==> config.mk <==
export PLATFORM = ihp-sg13g2
export DESIGN_NAME = axi2_rd_arbiter
export DESIGN_NICKNAME = d
export VERILOG_FILES = /design/src/rtl/axi2_rd_arbiter.sv
export SDC_FILE = /design/constraint.sdc
export NUM_CORES = 1
export LEC_CHECK = 0
export ABC_CLOCK_PERIOD_IN_PS = 1000
export BUFFER_PORTS_ARGS = -buffer_cell sg13g2_buf_2
export CAP_MARGIN = 30
export CELL_PAD_IN_SITES_DETAIL_PLACEMENT = 1
export CELL_PAD_IN_SITES_GLOBAL_PLACEMENT = 2
export CORE_ASPECT_RATIO = 0.6
export CORE_MARGIN = 22
export CORE_UTILIZATION = 11
export DETAILED_ROUTE_END_ITERATION = 10
export GPL_TIMING_DRIVEN = 0
export PLACE_DENSITY = 0.83
export SLEW_MARGIN = 20
export SYNTH_ARGS = -nofsm -noshare
export SYNTH_HDL_FRONTEND = slang
export SYNTH_SLANG_ARGS = --single-unit
==> constraint.sdc <==
create_clock -name aclk -period 1 [get_ports aclk]
set_clock_uncertainty 0.15 [all_clocks]
set_input_delay 0.05 -clock aclk [delete_from_list [all_inputs] [get_ports aclk]]
set_output_delay 0.05 -clock aclk [all_outputs]
set_load 0.02 [all_outputs]
==> src/rtl/axi2_rd_arbiter.sv <==
// axi2_rd_arbiter: two-master round-robin AR arbiter with ID-tagged R routing onto one AXI2 slave read port
module axi2_rd_arbiter #(
   parameter int NUM_DATA_BITS_P   = 32,
   parameter int NUM_ADDR_BITS_P   = 32,
   parameter int NUM_ID_BITS_P     = 4,
   parameter int NUM_BURST_BITS_P  = 4,
   parameter int MAX_OUTSTANDING_P = 4
) (
   input  logic                        aclk,
   input  logic                        aresetn,
   input  logic [NUM_ID_BITS_P-1:0]    s0_arid,
   input  logic [NUM_ADDR_BITS_P-1:0]  s0_araddr,
   input  logic [NUM_BURST_BITS_P-1:0] s0_arlen,
   input  logic [2:0]                  s0_arsize,
   input  logic [1:0]                  s0_arburst,
   input  logic [1:0]                  s0_arlock,
   input  logic [3:0]                  s0_arcache,
   input  logic [2:0]                  s0_arprot,
   input  logic                        s0_arvalid,
   output logic                        s0_arready,
   output logic [NUM_ID_BITS_P-1:0]    s0_rid,
   output logic [NUM_DATA_BITS_P-1:0]  s0_rdata,
   output logic [1:0]                  s0_rresp,
   output logic                        s0_rlast,
   output logic                        s0_rvalid,
   input  logic                        s0_rready,
   input  logic [NUM_ID_BITS_P-1:0]    s1_arid,
   input  logic [NUM_ADDR_BITS_P-1:0]  s1_araddr,
   input  logic [NUM_BURST_BITS_P-1:0] s1_arlen,
   input  logic [2:0]                  s1_arsize,
   input  logic [1:0]                  s1_arburst,
   input  logic [1:0]                  s1_arlock,
   input  logic [3:0]                  s1_arcache,
   input  logic [2:0]                  s1_arprot,
   input  logic                        s1_arvalid,
   output logic                        s1_arready,
   output logic [NUM_ID_BITS_P-1:0]    s1_rid,
   output logic [NUM_DATA_BITS_P-1:0]  s1_rdata,
   output logic [1:0]                  s1_rresp,
   output logic                        s1_rlast,
   output logic                        s1_rvalid,
   input  logic                        s1_rready,
   output logic [NUM_ID_BITS_P:0]      m_arid,
   output logic [NUM_ADDR_BITS_P-1:0]  m_araddr,
   output logic [NUM_BURST_BITS_P-1:0] m_arlen,
   output logic [2:0]                  m_arsize,
   output logic [1:0]                  m_arburst,
   output logic [1:0]                  m_arlock,
   output logic [3:0]                  m_arcache,
   output logic [2:0]                  m_arprot,
   output logic                        m_arvalid,
   input  logic                        m_arready,
   input  logic [NUM_ID_BITS_P:0]      m_rid,
   input  logic [NUM_DATA_BITS_P-1:0]  m_rdata,
   input  logic [1:0]                  m_rresp,
   input  logic                        m_rlast,
   input  logic                        m_rvalid,
   output logic                        m_rready
);
   localparam int CW = $clog2(MAX_OUTSTANDING_P + 1);
   localparam logic [CW-1:0] MAX_C = CW'(MAX_OUTSTANDING_P);
   typedef enum logic {IDLE, BUSY} state_t;
   state_t state, state_nxt;
   logic gnt, gnt_nxt, rr, rr_nxt, busy, elig0, elig1, ar_hs, sel, r_done;
   logic [CW-1:0] cnt0, cnt1;

   function automatic logic [CW-1:0] cnt_upd(input logic [CW-1:0] c, input logic inc, input logic dec);
      return (inc && !dec) ? c + CW'(1) : (dec && !inc) ? c - CW'(1) : c;
   endfunction

   assign busy  = state == BUSY;
   assign elig0 = s0_arvalid && cnt0 < MAX_C;
   assign elig1 = s1_arvalid && cnt1 < MAX_C;

   assign m_arvalid  = busy && (gnt ? s1_arvalid : s0_arvalid);
   assign m_arid     = {gnt, gnt ? s1_arid : s0_arid};
   assign m_araddr   = gnt ? s1_araddr  : s0_araddr;
   assign m_arlen    = gnt ? s1_arlen   : s0_arlen;
   assign m_arsize   = gnt ? s1_arsize  : s0_arsize;
   assign m_arburst  = gnt ? s1_arburst : s0_arburst;
   assign m_arlock   = gnt ? s1_arlock  : s0_arlock;
   assign m_arcache  = gnt ? s1_arcache : s0_arcache;
   assign m_arprot   = gnt ? s1_arprot  : s0_arprot;
   assign s0_arready = busy && !gnt && m_arready;
   assign s1_arready = busy && gnt && m_arready;
   assign ar_hs      = m_arvalid && m_arready;

   assign sel       = m_rid[NUM_ID_BITS_P];
   assign s0_rvalid = m_rvalid && !sel;
   assign s1_rvalid = m_rvalid && sel;
   assign s0_rid    = m_rid[NUM_ID_BITS_P-1:0];
   assign s1_rid    = m_rid[NUM_ID_BITS_P-1:0];
   assign s0_rdata  = m_rdata;
   assign s1_rdata  = m_rdata;
   assign s0_rresp  = m_rresp;
   assign s1_rresp  = m_rresp;
   assign s0_rlast  = m_rlast;
   assign s1_rlast  = m_rlast;
   assign m_rready  = sel ? s1_rready : s0_rready;
   assign r_done    = m_rvalid && m_rready && m_rlast;

   always_comb begin
      state_nxt = state;
      gnt_nxt   = gnt;
      rr_nxt    = rr;
      if (!busy && (elig0 || elig1)) begin
         state_nxt = BUSY;
         gnt_nxt   = (elig0 && elig1) ? rr : elig1;
      end else if (ar_hs) begin
         state_nxt = IDLE;
         rr_nxt    = !gnt;
      end
   end

   // an rlast arriving on a zero counter is a slave error and is ignored
   always_ff @(posedge aclk or negedge aresetn) begin
      if (!aresetn) begin
         state <= IDLE;
         gnt   <= 1'b0;
         rr    <= 1'b0;
         cnt0  <= '0;
         cnt1  <= '0;
      end else begin
         state <= state_nxt;
         gnt   <= gnt_nxt;
         rr    <= rr_nxt;
         cnt0  <= cnt_upd(cnt0, ar_hs && !gnt, r_done && !sel && cnt0 != '0);
         cnt1  <= cnt_upd(cnt1, ar_hs && gnt, r_done && sel && cnt1 != '0);
      end
   end
endmodule

==> ihp-sg13g2_excerpts/config.mk <==
# From ihp-sg13g2/config.mk (excerpt)
# The design's config.mk overrides what is set with ?=.
export DONT_USE_CELLS += \
sg13g2_lgcp_1 \
sg13g2_sighold \
sg13g2_slgcp_1 \
sg13g2_dfrbp_2
export CORE_MARGIN ?= 17.5
export PLACE_DENSITY ?= 0.65
export MIN_ROUTING_LAYER    ?= Metal2
export MAX_ROUTING_LAYER    ?= Metal5
==> ihp-sg13g2_excerpts/tech.lef <==
# From ihp-sg13g2/lef/sg13g2_tech.lef (excerpt)
LAYER Metal1
  TYPE ROUTING ;
  DIRECTION HORIZONTAL ;
  PITCH 0.42 ;
  WIDTH 0.16 ;
END Metal1
LAYER Metal2
  TYPE ROUTING ;
  DIRECTION VERTICAL ;
  PITCH 0.48 ;
  WIDTH 0.20 ;
END Metal2
LAYER Metal3
  TYPE ROUTING ;
  DIRECTION HORIZONTAL ;
  PITCH 0.42 ;
  WIDTH 0.20 ;
END Metal3
LAYER Metal4
  TYPE ROUTING ;
  DIRECTION VERTICAL ;
  PITCH 0.48 ;
  WIDTH 0.20 ;
END Metal4
LAYER Metal5
  TYPE ROUTING ;
  DIRECTION HORIZONTAL ;
  PITCH 0.42 ;
  WIDTH 0.20 ;
END Metal5
# From ihp-sg13g2/lef/sg13g2_stdcell.lef (excerpt)
SITE CoreSite
  CLASS CORE ;
  SIZE 0.48 BY 3.78 ;
END CoreSite
==> ihp-sg13g2_excerpts/setRC.tcl <==
# From ihp-sg13g2/setRC.tcl (excerpt)
# kohm/um and pF/um, for estimates until the routed wires are extracted.
set_layer_rc -layer Metal2 -resistance 2.53519E-03 -capacitance 1.69121E-04
set_layer_rc -layer Metal3 -resistance 1.54329E-03 -capacitance 1.82832E-04
set_layer_rc -layer Metal4 -resistance 6.31424E-04 -capacitance 1.66454E-04
set_layer_rc -layer Metal5 -resistance 6.84051E-04 -capacitance 8.57431E-05
set_wire_rc -signal -resistance 2.07259E-03 -capacitance 1.73072E-04
set_wire_rc -clock -resistance 2.48603E-03 -capacitance 1.44812E-04
==> ihp-sg13g2_excerpts/cells.lib <==
/* Excerpt of the cell library that the flow read, with its values unchanged. It holds, for a
   selection of cell families, the type with the most total area after synthesis (run 1). It also
   covers part of the worst setup path after layout (run 1). Some of that path's arcs have their
   delay table, with only the index points near the path's slews and loads. Of an arc's conditions,
   only those that set its delay on the path are kept. Further tables are examples, with their first
   few index points only. Other cells, attributes and tables are omitted. */
/* ihp-sg13g2/lib/sg13g2_stdcell_typ_1p20V_25C.lib */
library (sg13g2_stdcell_typ_1p20V_25C) {
  delay_model : table_lookup;
  capacitive_load_unit (1,pf);
  leakage_power_unit : "1pW";
  time_unit : "1ns";
  voltage_unit : "1V";
  nom_temperature : 25;
  nom_voltage : 1.2;
  operating_conditions (sg13g2_stdcell_typ_1p20V_25C) {
    process : 1;
    temperature : 25;
    voltage : 1.2;
  }
  power_lut_template (POWER_7x7ds1) {
    variable_1 : input_transition_time;
    variable_2 : total_output_net_capacitance;
  }
  lu_table_template (TIMING_DELAY_7x7ds1) {
    variable_1 : input_net_transition;
    variable_2 : total_output_net_capacitance;
  }
  cell (sg13g2_a21oi_1) {
    area : 9.072;
    cell_leakage_power : 114.477;
    pin (Y) {
      direction : "output";
      function : "!((A1*A2)+B1)";
    }
    pin (A1) {
      direction : "input";
      capacitance : 0.00301392;
    }
    pin (A2) {
      direction : "input";
      capacitance : 0.00304949;
    }
    pin (B1) {
      direction : "input";
      capacitance : 0.00287829;
    }
  }
  cell (sg13g2_buf_1) {
    area : 7.2576;
    cell_leakage_power : 110.317;
    pin (X) {
      direction : "output";
      function : "A";
      internal_power () {
        related_pin : "A";
        rise_power (POWER_7x7ds1) {
          index_1 ("0.0186, 0.0966, 0.174");
          index_2 ("0.001, 0.0234");
          values ( \
            "0.00571442, 0.00612442", \
            "0.00544305, 0.00577911", \
            "0.00548104, 0.00572757" \
          );
        }
      }
    }
    pin (A) {
      direction : "input";
      capacitance : 0.00226339;
    }
  }
  cell (sg13g2_buf_16) {
    area : 45.36;
    pin (X) {
      direction : "output";
      function : "A";
      timing () {
        related_pin : "A";
        timing_sense : positive_unate;
        timing_type : combinational;
        cell_rise (TIMING_DELAY_7x7ds1) {
          index_1 ("0.0186, 0.0966, 0.174");
          index_2 ("0.001, 0.3744");
          values ( \
            "0.0559696, 0.129942", \
            "0.09361, 0.168776", \
            "0.118026, 0.195208" \
          );
        }
      }
    }
    pin (A) {
      direction : "input";
      capacitance : 0.0170499;
    }
  }
  cell (sg13g2_buf_8) {
    area : 23.5872;
    pin (X) {
      direction : "output";
      function : "A";
      timing () {
        related_pin : "A";
        timing_sense : positive_unate;
        timing_type : combinational;
        cell_rise (TIMING_DELAY_7x7ds1) {
          index_1 ("0.0186, 0.0966, 0.174");
          index_2 ("0.001, 0.1872");
          values ( \
            "0.0558704, 0.128711", \
            "0.0936785, 0.167695", \
            "0.118276, 0.194256" \
          );
        }
        cell_fall (TIMING_DELAY_7x7ds1) {
          index_1 ("0.0186, 0.0966, 0.174");
          index_2 ("0.001, 0.1872");
          values ( \
            "0.0630408, 0.128584", \
            "0.100198, 0.166951", \
            "0.124937, 0.193854" \
          );
        }
      }
    }
    pin (A) {
      direction : "input";
      capacitance : 0.00856578;
    }
  }
  cell (sg13g2_dfrbpq_1) {
    area : 48.9888;
    cell_leakage_power : 510.516;
    pin (Q) {
      direction : "output";
      function : "IQ";
    }
    pin (CLK) {
      direction : "input";
      capacitance : 0.00276968;
    }
    pin (D) {
      direction : "input";
      capacitance : 0.00141962;
    }
    pin (RESET_B) {
      direction : "input";
      capacitance : 0.00508666;
    }
    ff (IQ,IQN) {
      clear : "RESET_B'";
      clocked_on : "CLK";
      next_state : "D";
    }
  }
  cell (sg13g2_dfrbpq_2) {
    area : 50.8032;
    pin (Q) {
      direction : "output";
      function : "IQ";
      timing () {
        related_pin : "CLK";
        timing_sense : non_unate;
        timing_type : rising_edge;
        cell_rise (TIMING_DELAY_7x7ds1) {
          index_1 ("0.0186, 0.0966, 0.174");
          index_2 ("0.001, 0.0468");
          values ( \
            "0.167479, 0.239245", \
            "0.205028, 0.276785", \
            "0.230715, 0.302456" \
          );
        }
      }
    }
    pin (CLK) {
      direction : "input";
      capacitance : 0.00277906;
    }
    pin (D) {
      direction : "input";
      capacitance : 0.00142328;
    }
    pin (RESET_B) {
      direction : "input";
      capacitance : 0.00513072;
    }
    ff (IQ,IQN) {
      clear : "RESET_B'";
      clocked_on : "CLK";
      next_state : "D";
    }
  }
  cell (sg13g2_mux2_1) {
    area : 18.144;
    cell_leakage_power : 246.339;
    pin (X) {
      direction : "output";
      function : "(!S*A0)+(S*A1)";
      timing () {
        related_pin : "S";
        timing_sense : negative_unate;
        timing_type : combinational;
        when : "(A0 * !A1)";
        cell_fall (TIMING_DELAY_7x7ds1) {
          index_1 ("0.0186, 0.0966");
          index_2 ("0.001, 0.0234");
          values ( \
            "0.138607, 0.204684", \
            "0.171992, 0.237997" \
          );
        }
      }
      internal_power () {
        related_pin : "S";
        rise_power (POWER_7x7ds1) {
          index_1 ("0.0186, 0.0966");
          index_2 ("0.001, 0.0234");
          values ( \
            "0.00907677, 0.00945737", \
            "0.00898543, 0.00934673" \
          );
        }
      }
    }
    pin (A0) {
      direction : "input";
      capacitance : 0.00278055;
    }
    pin (A1) {
      direction : "input";
      capacitance : 0.00288461;
    }
    pin (S) {
      direction : "input";
      capacitance : 0.00505031;
    }
  }
}
# Word-level counts from Yosys, hierarchy flattened
# Index checks and enable logic that the tools add are counted.
dict set report op_classes {
  n_addsub 4
  n_lt_le_gt_ge 2
  mux 17
  n_bitwise 1
  n_reduce_logical 38
}
# cell n
set op_table {}
lappend op_table {{two-way mux 32 bit} 1}
lappend op_table {{logical AND 1 bit} 24}
lappend op_table {{two-way mux 3 bit} 6}
lappend op_table {{two-way mux 4 bit} 3}
lappend op_table {{logical NOT 1 bit} 7}
lappend op_table {{adder 3 x 1 -> 3 bit (second input constant)} 2}
lappend op_table {{< comparator 3 bit (second input constant)} 2}
lappend op_table {{nonzero test 2 bit} 3}
lappend op_table {{nonzero test 3 bit} 2}
lappend op_table {{subtractor 3 x 1 -> 3 bit (second input constant)} 2}
lappend op_table {{two-way mux 1 bit} 5}
lappend op_table {{two-way mux 2 bit} 2}
lappend op_table {{AND reduction 2 bit} 1}
lappend op_table {{logical OR 1 bit} 1}
lappend op_table {{inverter 1 bit} 1}
dict set report totals {
  regBits 9
  inputBits 156
  out_inout_bits 139
  elab_cells 67
}

# Depth between registers and ports, before layout
# Gate-level depths: netlist (run 1).
dict set report logic_depth {
  word_depth 8
  depth_mapped 5
  depth_no_buf 4
}

# Least setup slack after synthesis (run 1)
# No wires, ideal clock.
dict set report synth_path {
  path_type {register to register}
  from {register gnt}
  to {register rr}
  setup_time_ps 124
  arrival_ps 761
  t_required_ps 726
  setup_slack_ps -35
  path_stages_with_launch 6
  path_buffers 1
  period_less_slack_ps 1035
  cell_sequence {dfrbpq_1 -> buf_8 -> nand2b_1 -> a21oi_1 -> a21oi_1 -> a21oi_1}
}
dict set report synth_via {
  elab_chain_cells 4
  word_cells_on_any_way 5
  classes_between {mux (1); reduce/logical (4)}
}
# element line_no
set synth_lines {}
lappend synth_lines {{start: declaration} 64} ;# logic gnt, gnt_nxt, rr, rr_nxt, busy, elig0, elig1, ar_hs, sel, r_done;
lappend synth_lines {{start signal: assignment} 125} ;# gnt <= gnt_nxt;
lappend synth_lines {{two-way mux 1 bit} 75} ;# assign m_arvalid = busy && (gnt ? s1_arvalid : s0_arvalid);
lappend synth_lines {{logical AND 1 bit} 75}
lappend synth_lines {{named net m_arvalid} 51} ;# output logic m_arvalid,
lappend synth_lines {{logical AND 1 bit} 86} ;# assign ar_hs = m_arvalid && m_arready;
lappend synth_lines {{AND reduction 2 bit (no line)} --}
lappend synth_lines {{end signal: assignment} 126} ;# rr <= rr_nxt;
lappend synth_lines {{end: declaration} 64}
# The timed path passes the listed nets, and every way through them passes these cells.
# A chain may end at the register's enable or synchronous reset.

# Worst setup path after layout (run 1)
dict set report layout_path {
  from {register gnt}
  to {output m_araddr[14]}
}
dict set report layout_via {
  elab_chain_cells 1
}
# element line_no
set layout_lines {}
lappend layout_lines {{two-way mux 32 bit} 77} ;# assign m_araddr = gnt ? s1_araddr : s0_araddr;
lappend layout_lines {{end: declaration} 44} ;# output logic [NUM_ADDR_BITS_P-1:0] m_araddr,
# Every way passes these cells.

# Use of the excerpt's cells after synthesis (run 1)
# cell_type n total_area_um2
set synth_cell_usage {}
lappend synth_cell_usage {mux2_1 56 1016.1}
lappend synth_cell_usage {buf_1 81 587.9}
lappend synth_cell_usage {dfrbpq_1 9 440.9}
lappend synth_cell_usage {a21oi_1 8 72.6}
lappend synth_cell_usage {buf_8 1 23.6}
lappend synth_cell_usage {{other types (24)} 56 555.2}
lappend synth_cell_usage {{all cells} 211 2696.2}

# Worst setup path after layout (run 1), arc by arc
# Loads are pin plus wire capacitance. Wire resistance can move a delay away from a plain table lookup.
dict set report layout_launch {
  path_type {register to output}
  launch_clock_arrival_ns 0.1247
}
# cell_type arc edge_in_out input_wire_delay_ns in_slew_ns load_pF arc_delay_ns
set layout_path_arcs {}
lappend layout_path_arcs {dfrbpq_2 CLK->Q rise->rise 0.0000 0.0249 0.0295 0.2148}
lappend layout_path_arcs {buf_8 A->X rise->rise 0.0007 0.0709 0.0231 0.0898}
lappend layout_path_arcs {buf_16 A->X rise->rise 0.0004 0.0269 0.0823 0.0755}
lappend layout_path_arcs {buf_16 A->X rise->rise 0.0011 0.0334 0.0418 0.0710}
lappend layout_path_arcs {buf_16 A->X rise->rise 0.0005 0.0245 0.0589 0.0698}
lappend layout_path_arcs {mux2_1 S->X rise->fall 0.0009 0.0279 0.0103 0.1700}
lappend layout_path_arcs {buf_8 A->X fall->fall 0.0001 0.0545 0.0316 0.0907}
dict set report layout_path_end {
  arrival_ns 0.9111
  t_required_ns 0.8000
  setup_slack_ns -0.1111
}

==> impl_metrics.csv, run 1 <==
group,metric,value,unit
synth,syn_nets,367,
power_and_ir_drop,powerDensity,883,nW/µm²
global_routing,grt_pass1_wl,22100,µm
layout,num-fill-cells,1831,
synth,syn_area,2700,µm²
sta,drv_fanout,0,
worst_hold_path,holdCritPathClass,"in2reg",
power_and_ir_drop,power,0.00527,W
setup_path,cp.arrival,910,ps
layout,antenna_cells,0,
setup_path,startpoint_type,"register",
clock_network,htree_levels,1,
layout,final_nets,652,
floorplan,tap_cells,0,
sta,period_needed,1110,ps
sta,rsz0062_at_grt,"true",
clock_network,numCtsBuffers,3,
placed_design,place_hpwl,15500,µm
synth,yosys_warnings,1,
floorplan,initial_core_util,11.4,%
power_and_ir_drop,leakage,1110,nW
synth,synthFlopType,"dfrbpq_1",
layout,layout_commonest_cell,"buf_2",
layout,multiInputGateArea,1610,µm²
clock_network,cts_sinks,9,
floorplan,die_area,40700,µm²
synth,seq_area_frac_synth,16.4,%
clock_network,path_clk_slew,20,ps
layout,final_core_util,25.3,%
setup_path,worstPathCellList,"buf_8 > buf_16 > buf_16 > buf_16 > mux2_1 > buf_8",
route,ant_nets,0,
setup_path,path_class,"reg2out",
sta,hold_violations,0,
placed_design,routabilityCongestion,0.582,
synth,synth_cells,211,
clock_network,root_buffer,"buf_8",
synth,ys_ff_latch,9,
setup_path,crit_slowest_cell,"dfrbpq_2",
placed_design,dp_cells,474,
sta,worst_slack,-111,ps
synth,yosysTopAreaCell,"mux2_1",
setup_path,crit_top_cell,"buf_16",
clock_network,cts_tree,"built",
synth,ys_types,29,
layout,drive_gt1_share,58.2,%
setup_path,cp_max_fo,8,
route,routedWlPerCell,34.4,µm
layout,postLayoutCellArea,5970,µm²
sta,setup_viol,58,
floorplan,die_w,246,µm
synth,yosysTopAreaCellShare,37.7,%
setup_path,end_kind,"output port",
sta,period_share,111,%
route,drc_errors,0,
clock_network,clock_latency,120,ps
worst_hold_path,hold_path_depth,5,
sta,fmax,900,MHz
setup_path,r2r_setup_slack,-70,ps
route,via_count,2258,
route,first_pass_iters,4,
synth,synth_area_per_cell,12.8,µm²
floorplan,ios,295,
global_routing,grt_usage,4.97,%
global_routing,grt_overflow_total,0,
global_routing,grt_pass1_vias,2562,
floorplan,die_h,165,µm
setup_path,r2r-start,"gnt$_DFFE_PN0P_",
sta,report.final.slew_viol_count,0,
setup_path,reg2reg_depth,5,
worst_hold_path,min_from,"s1_arvalid",
outcome,status,"finished with violations",
clock_network,clockBufferDepth,2,
global_routing,grt_antenna_before_repair,0,
placed_design,dpl-instance-area,5070,µm²
layout,finalNonFillerCells,495,
power_and_ir_drop,peakVddDrop,10.4,mV
global_routing,grt_max_degree,9,
layout,mostFrequentLayoutCells,"buf_2, buf_1, mux2_1",
setup_path,cpPeakStageDelay,210,ps
route,routed_via_density,4.56,
setup_path,critPathRequiredTime,800,ps
synth,synth.area.top_cells,"mux2_1, buf_1, dfrbpq_1, a21oi_1, nand4_1",
sta,relSlewSlack,89.3,%
floorplan,core,23600,µm²
sta,worst_slew_pin_slew,268,ps
sta,final.setup.tns,-4160,ps
layout,synthToLayoutAreaGrowth,121,%
layout,seq_area,443,µm²
job,drv_cap,0,
route,routed_wl,17000,µm
floorplan,core.rowCount,31,
placed_design,numPortBuffers,256,
setup_path,timing.rr.end,"cnt0[2]$_DFFE_PN0P_",
worst_hold_path,hold_end,"gnt$_DFFE_PN0P_",
outcome,violations,"setup timing",
route,drt-initial-drc-count,79,
-- final cells by class --
cell class | count | area share [%]
sequential | 9 | 7.42
timing repair buffer | 282 | 51.2
clock buffer | 3 | 1.19
clock inverter | 1 | 0.0912
inverter | 6 | 0.547
buffer | 84 | 12.7
multi-input combinational | 110 | 26.9
-- worst max-delay path: cells and delay by family, from the launching register on --
kind	cells	cell delay (ps)
multiplexers	1	170
flip-flops	1	210
buffers and inverters	5	400
-- cells in the mapped netlist, types with 2 or more instances --
master / n
buf_1: 81
mux2_1: 56
dfrbpq_1: 9
a21oi_1: 8
inv_1: 6
nand4_1: 6
o21ai_1: 5
buf_2: 4
nand2_1: 4
nor2_1: 4
and2_1: 3
nand2b_1: 3
nand3b_1: 3
and3_1: 2
and4_1: 2
nor3_1: 2
-- through the flow --
step | setup slack, ps | hold slack [ps]
6_report | -111 | 56.8
5_1_grt | -163 | 74.0
2_1_floorplan | 10.2 | -28.5
4_1_cts | -121 | 50.7
3_5_place_dp | -524 | 70.1
3_3_place_gp | -171 | 62.7
-- registers in the layout, summed over array words and instances (netlist names) --
| name | count |
|---|---|
| busy | 1 |
| cnt0 | 3 |
| cnt1 | 3 |
| gnt | 1 |
| rr | 1 |
-- layer usage --
layer | wire, µm | GRT usage [%] | up-vias
Metal1 | - | - | 1224
Metal2 | 11600 | 14.6 | 1030
Metal3 | 5450 | 6.43 | 4
Metal4 | 18 | 0 | 0
Metal5 | 0 | 0 | -
-- power breakdown --
group          switching [W]  internal (W)
sequential          0.000113      0.000660
clock               0.000104      0.000224
combinational        0.00165       0.00252
total                0.00186       0.00341
-- cell families after synthesis --
family | count (synthesis) | synth area share [%]
buffers and inverters | 92 | 25.2
muxes | 56 | 37.7
and+or+nand+nor | 37 | 14.3
AOI/OAI and AO/OA | 15 | 5.31
DFF | 9 | 16.4
xor gates and xnor gates | 2 | 1.08
-- how the worst max path moves through the flow --
stage                          endpoint             from
global placement           m_araddr[26]  gnt$_DFFE_PN0P_
finish                     m_araddr[14]  gnt$_DFFE_PN0P_
global route               m_araddr[24]  gnt$_DFFE_PN0P_
detailed placement         m_araddr[14]  gnt$_DFFE_PN0P_
floorplan           cnt1[2]$_DFFE_PN0P_  gnt$_DFFE_PN0P_
CTS                        m_araddr[24]  gnt$_DFFE_PN0P_
-- repair_timing --
item                                    CTS  global route
pin swaps                                 7             4
gates resized for setup                  60            12
endpoints found under the setup margin   60            64
setup buffers                            13             4
hold buffers                              4             0
endpoints found under the hold margin     3             0
(Power assumes the default switching activity.)
==> run 2: changes to the inputs <==
- GPL_TIMING_DRIVEN: 0 -> not set
==> run 2 against run 1 <==
  * The flow still finishes with violations (setup timing)
  * Worst setup slack improved by 59 ps
  * Largest power group unchanged
  * Hold slack improved by 27 ps
  * Global-route usage decreased by 0.40 points
  * Design area decreased by 13%
  * Largest cell class unchanged
==> impl_metrics.csv, run 2 (synthesis gave the netlist of run 1 again) <==
group,metric,value,unit
outcome,status,"finished with violations",
outcome,violations,"setup timing",
sta,relSlewSlack,90.9,%
placed_design,numPortBuffers,180,
global_routing,grt_antenna_before_repair,0,
clock_network,cts_tree,"built",
layout,postLayoutCellArea,5190,µm²
global_routing,grt_pass1_vias,2208,
setup_path,path_class,"reg2out",
clock_network,clockBufferDepth,2,
route,drc_errors,0,
layout,synthToLayoutAreaGrowth,92.3,%
setup_path,startpoint_type,"register",
layout,final_nets,543,
setup_path,critPathRequiredTime,800,ps
power_and_ir_drop,peakVddDrop,8.83,mV
floorplan,initial_core_util,11.4,%
route,routed_wl,15500,µm
placed_design,place_hpwl,11600,µm
global_routing,grt_max_degree,9,
layout,final_core_util,22.0,%
route,first_pass_iters,4,
sta,setup_viol,33,
placed_design,routabilityCongestion,0.565,
sta,period_share,105,%
sta,worst_slew_pin_slew,229,ps
global_routing,grt_pass1_wl,20300,µm
global_routing,grt_usage,4.57,%
floorplan,die_area,40700,µm²
layout,antenna_cells,0,
clock_network,path_clk_slew,20,ps
floorplan,tap_cells,0,
power_and_ir_drop,leakage,1170,nW
setup_path,cpPeakStageDelay,200,ps
sta,fmax,951,MHz
setup_path,cp.arrival,850,ps
route,routed_via_density,5.28,
layout,finalNonFillerCells,386,
clock_network,root_buffer,"buf_8",
global_routing,grt_overflow_total,0,
setup_path,crit_slowest_cell,"dfrbpq_2",
setup_path,crit_top_cell,"buf_1",
route,drt-initial-drc-count,107,
layout,layout_commonest_cell,"buf_2",
sta,worst_slack,-51.8,ps
floorplan,die_w,246,µm
route,via_count,2037,
route,ant_nets,0,
sta,hold_violations,0,
setup_path,cp_max_fo,5,
power_and_ir_drop,power,0.00479,W
clock_network,cts_sinks,9,
clock_network,htree_levels,1,
floorplan,core.rowCount,31,
clock_network,numCtsBuffers,3,
worst_hold_path,holdCritPathClass,"in2reg",
floorplan,ios,295,
placed_design,dpl-instance-area,3920,µm²
layout,drive_gt1_share,55.2,%
floorplan,core,23600,µm²
sta,drv_fanout,0,
setup_path,end_kind,"output port",
sta,report.final.slew_viol_count,0,
layout,mostFrequentLayoutCells,"buf_2, mux2_1, dlygate4sd3_1",
power_and_ir_drop,powerDensity,923,nW/µm²
job,drv_cap,0,
sta,period_needed,1050,ps
clock_network,clock_latency,120,ps
floorplan,die_h,165,µm
route,routedWlPerCell,40.1,µm
setup_path,worstPathCellList,"buf_1 > nand2b_2 > buf_1 > a21oi_2 > buf_2 > buf_8",
sta,rsz0062_at_grt,"true",
placed_design,dp_cells,327,
layout,largestRegisters,"cnt0 x3, cnt1 x3",
-- run 2: what timing repair did --
action,4_1_cts,5_1_grt
setup buffers,6,9
pin swaps,5,7
setup endpoints to repair,61,61
hold buffers,41,0
resized for setup,28,20
endpoints found under the hold margin,82,0
-- run 2: power by group --
part	internal [W]	switching (W)
sequential	0.000660	0.000115
combinational	0.00216	0.00154
clock	0.000223	0.0000927
total	0.00304	0.00174
-- run 2: stage by stage --
step / setup TNS, ps / hold slack, ps / setup slack, ps
finish: -1060 / 84.1 / -51.8
global route: -3790 / 94.7 / -113
CTS: -1730 / 66.3 / -76.7
detailed placement: -1630 / -49.9 / -181
global placement: -12.5 / -49.9 / -5.11
floorplan: 0 / -28.5 / 10.2
-- run 2: per-layer routing --
metal	vias to the layer above	GRT usage, %	routed length (µm)
Metal1	1008	-	-
Metal2	999	14.3	10700
Metal3	28	5.20	4590
Metal4	2	0.0668	198
Metal5	-	0	3
-- run 2: worst max-delay path: cells and delay by family (launching register included) --
family,cells,cell delay [ps]
DFF,1,200
and+or+nand+nor,1,120
AOI/OAI and AO/OA,1,80
buffers and inverters,4,330
-- run 2: area by class of cell --
cell class              instances  area (µm²)
inverters                       6        32.7
flip-flops and latches          9         443
multi-input cells             110        1610
fillers                      1810       18400
clock buffers                   3        70.8
repair buffers                257        3020
clock inverters                 1        5.44
-- run 2: path summary, 6_finish.rpt --
path / startpoint / to / slack, ps / cells after the start
min reg2reg: rr$_DFFE_PN0P_ / rr$_DFFE_PN0P_ / 140 / 2
max: gnt$_DFFE_PN0P_ / m_arvalid / -50 / 6
min: s0_arvalid / gnt$_DFFE_PN0P_ / 80 / 4
max in group asynchronous: aresetn / rr$_DFFE_PN0P_ / 120 / 3
min in group asynchronous: aresetn / cnt1[0]$_DFFE_PN0P_ / 370 / 2
max reg2reg: gnt$_DFFE_PN0P_ / cnt1[2]$_DFFE_PN0P_ / -50 / 6
==> run 3: changes to the inputs <==
- SETUP_SLACK_MARGIN: not set -> 0.3
==> run 3 against run 2 <==
  * The flow finishes with violations (hold timing, setup timing)
  * Combinational power increased by 2%
  * Highest routed layer unchanged
  * Critical path depth fell by 2
  * Via count is 5.0% lower
  * Clock power grew 2%
  * Largest power group unchanged
  * Non-clock buffer count decreased by 14
  * Wire length decreased by 0.66%
==> impl_metrics.csv, run 3 (synthesis gave the netlist of run 1 again) <==
group,metric,value,unit
clock_network,clockBufferDepth,2,
placed_design,numPortBuffers,180,
setup_path,crit_slowest_cell,"dfrbpq_2",
floorplan,core.rowCount,31,
global_routing,grt_antenna_before_repair,0,
global_routing,grt_max_degree,9,
job,drv_cap,0,
global_routing,grt_pass1_wl,20300,µm
sta,period_needed,1030,ps
setup_path,worstPathCellList,"buf_4 > buf_8 > mux2_1 > buf_2",
setup_path,cpPeakStageDelay,220,ps
sta,worst_slack,-26.9,ps
route,drt-initial-drc-count,74,
clock_network,root_buffer,"buf_8",
sta,drv_fanout,0,
power_and_ir_drop,peakVddDrop,10.5,mV
floorplan,die_area,40700,µm²
setup_path,startpoint_type,"register",
setup_path,critPathRequiredTime,800,ps
outcome,violations,"hold timing, setup timing",
sta,report.final.slew_viol_count,0,
sta,final.setup.tns,-390,ps
setup_path,cp.arrival,830,ps
layout,synthToLayoutAreaGrowth,91.0,%
global_routing,grt_overflow_total,0,
placed_design,routabilityCongestion,0.632,
clock_network,cts_tree,"built",
layout,seq_area,445,µm²
sta,period_share,103,%
clock_network,cts_hold_buf,38,
route,ant_nets,0,
sta,setup_viol,29,
clock_network,path_clk_slew,30,ps
clock_network,cts_sinks,9,
floorplan,initial_core_util,11.4,%
sta,fmax,974,MHz
setup_path,path_class,"reg2out",
sta,hold_ws,-55.7,ps
route,routed_via_density,5.20,
layout,largestRegisters,"cnt0 x3, cnt1 x3",
route,routedWlPerCell,41.4,µm
floorplan,ios,295,
layout,multiInputGateArea,1640,µm²
route,via_count,1935,
sta,rsz0062_at_grt,"true",
global_routing,grt_usage,4.63,%
outcome,status,"finished with violations",
setup_path,cp_top_family,"buffers and inverters",
layout,mostFrequentLayoutCells,"buf_2, mux2_1, dlygate4sd2_1",
clock_network,numCtsBuffers,3,
clock_network,clock_latency,120,ps
floorplan,tap_cells,0,
placed_design,place_hpwl,11400,µm
sta,worst_slew_pin_slew,241,ps
route,first_pass_iters,4,
sta,relSlewSlack,90.4,%
layout,layout_commonest_cell,"buf_2",
power_and_ir_drop,power,0.00488,W
layout,antenna_cells,0,
global_routing,grt_pass1_vias,2203,
power_and_ir_drop,leakage,1170,nW
sta,hold_violations,5,
worst_hold_path,holdCritPathClass,"in2reg",
route,routed_wl,15400,µm
setup_path,cp.buffers_inverters,3,
setup_path,r2r_setup_slack,0,ps
layout,final_core_util,21.8,%
setup_path,end_kind,"output port",
floorplan,die_w,246,µm
power_and_ir_drop,powerDensity,949,nW/µm²
floorplan,die_h,165,µm
floorplan,core,23600,µm²
setup_path,cp_max_fo,8,
layout,num-fill-cells,1794,
layout,drive_gt1_share,59.7,%
route,drc_errors,0,
clock_network,htree_levels,1,
layout,final_nets,529,
-- run 3: timing repair --
item | CTS | global route
gates resized for setup | 42 | 44
endpoints found under the hold margin | 82 | 5
pin swaps | 4 | 0
setup endpoints to repair | 67 | 143
setup buffers | 6 | 0
-- run 3: final cells by class --
type / instances / share of cell area [%]
flip-flops and latches: 9 / 8.63
inverters: 6 / 0.669
clock buffers: 3 / 1.37
multi-input cells: 110 / 31.8
clock inverters: 1 / 0.106
repair buffers: 243 / 57.4
-- run 3: worst paths after layout --
path | from | endpoint | cells after the start
setup / recovery | gnt$_DFFE_PN0P_ | m_araddr[27] | 4
hold / removal | s1_arvalid | rr$_DFFE_PN0P_ | 2
setup reg to reg | gnt$_DFFE_PN0P_ | cnt1[1]$_DFFE_PN0P_ | 5
hold reg to reg | rr$_DFFE_PN0P_ | rr$_DFFE_PN0P_ | 2
max in group asynchronous | aresetn | gnt$_DFFE_PN0P_ | 2
min in group asynchronous | aresetn | cnt0[1]$_DFFE_PN0P_ | 1
-- run 3: per-stage QoR --
step / cell area [µm²] / cells / setup WS, ps / hold slack [ps]
6_report: 5150 / 372 / -26.9 / -55.7
5_1_grt: 5150 / 372 / -72.6 / -53.1
4_1_cts: 5170 / 372 / -42.0 / -59.2
3_5_place_dp: 3940 / 324 / -63.3 / -49.9
3_3_place_gp: 3940 / 324 / -4.00 / -49.9
2_1_floorplan: 2760 / 211 / 16.8 / -28.5
-- run 3: routing by layer --
metal   wire length [µm]  share of wire, %  up-vias  GRT usage, %
Metal1                 -                 -      978             -
Metal3              5740                37       26          6.51
Metal5                 9             0.058        -             0
Metal2              9550                62      929          12.8
Metal4                94              0.61        2        0.0223
-- run 3: worst reg2reg max path: cells and delay by family, from the launching register on --
family,cells,stage delay (ps)
flops,1,220
simple gates,4,390
buf+inv,1,110
-- run 3: report_power, final --
group | total (W) | switching [W] | internal (W)
clock | 0.000323 | 0.0000987 | 0.000224
sequential | 0.000786 | 0.000123 | 0.000663
combinational | 0.00377 | 0.00154 | 0.00224
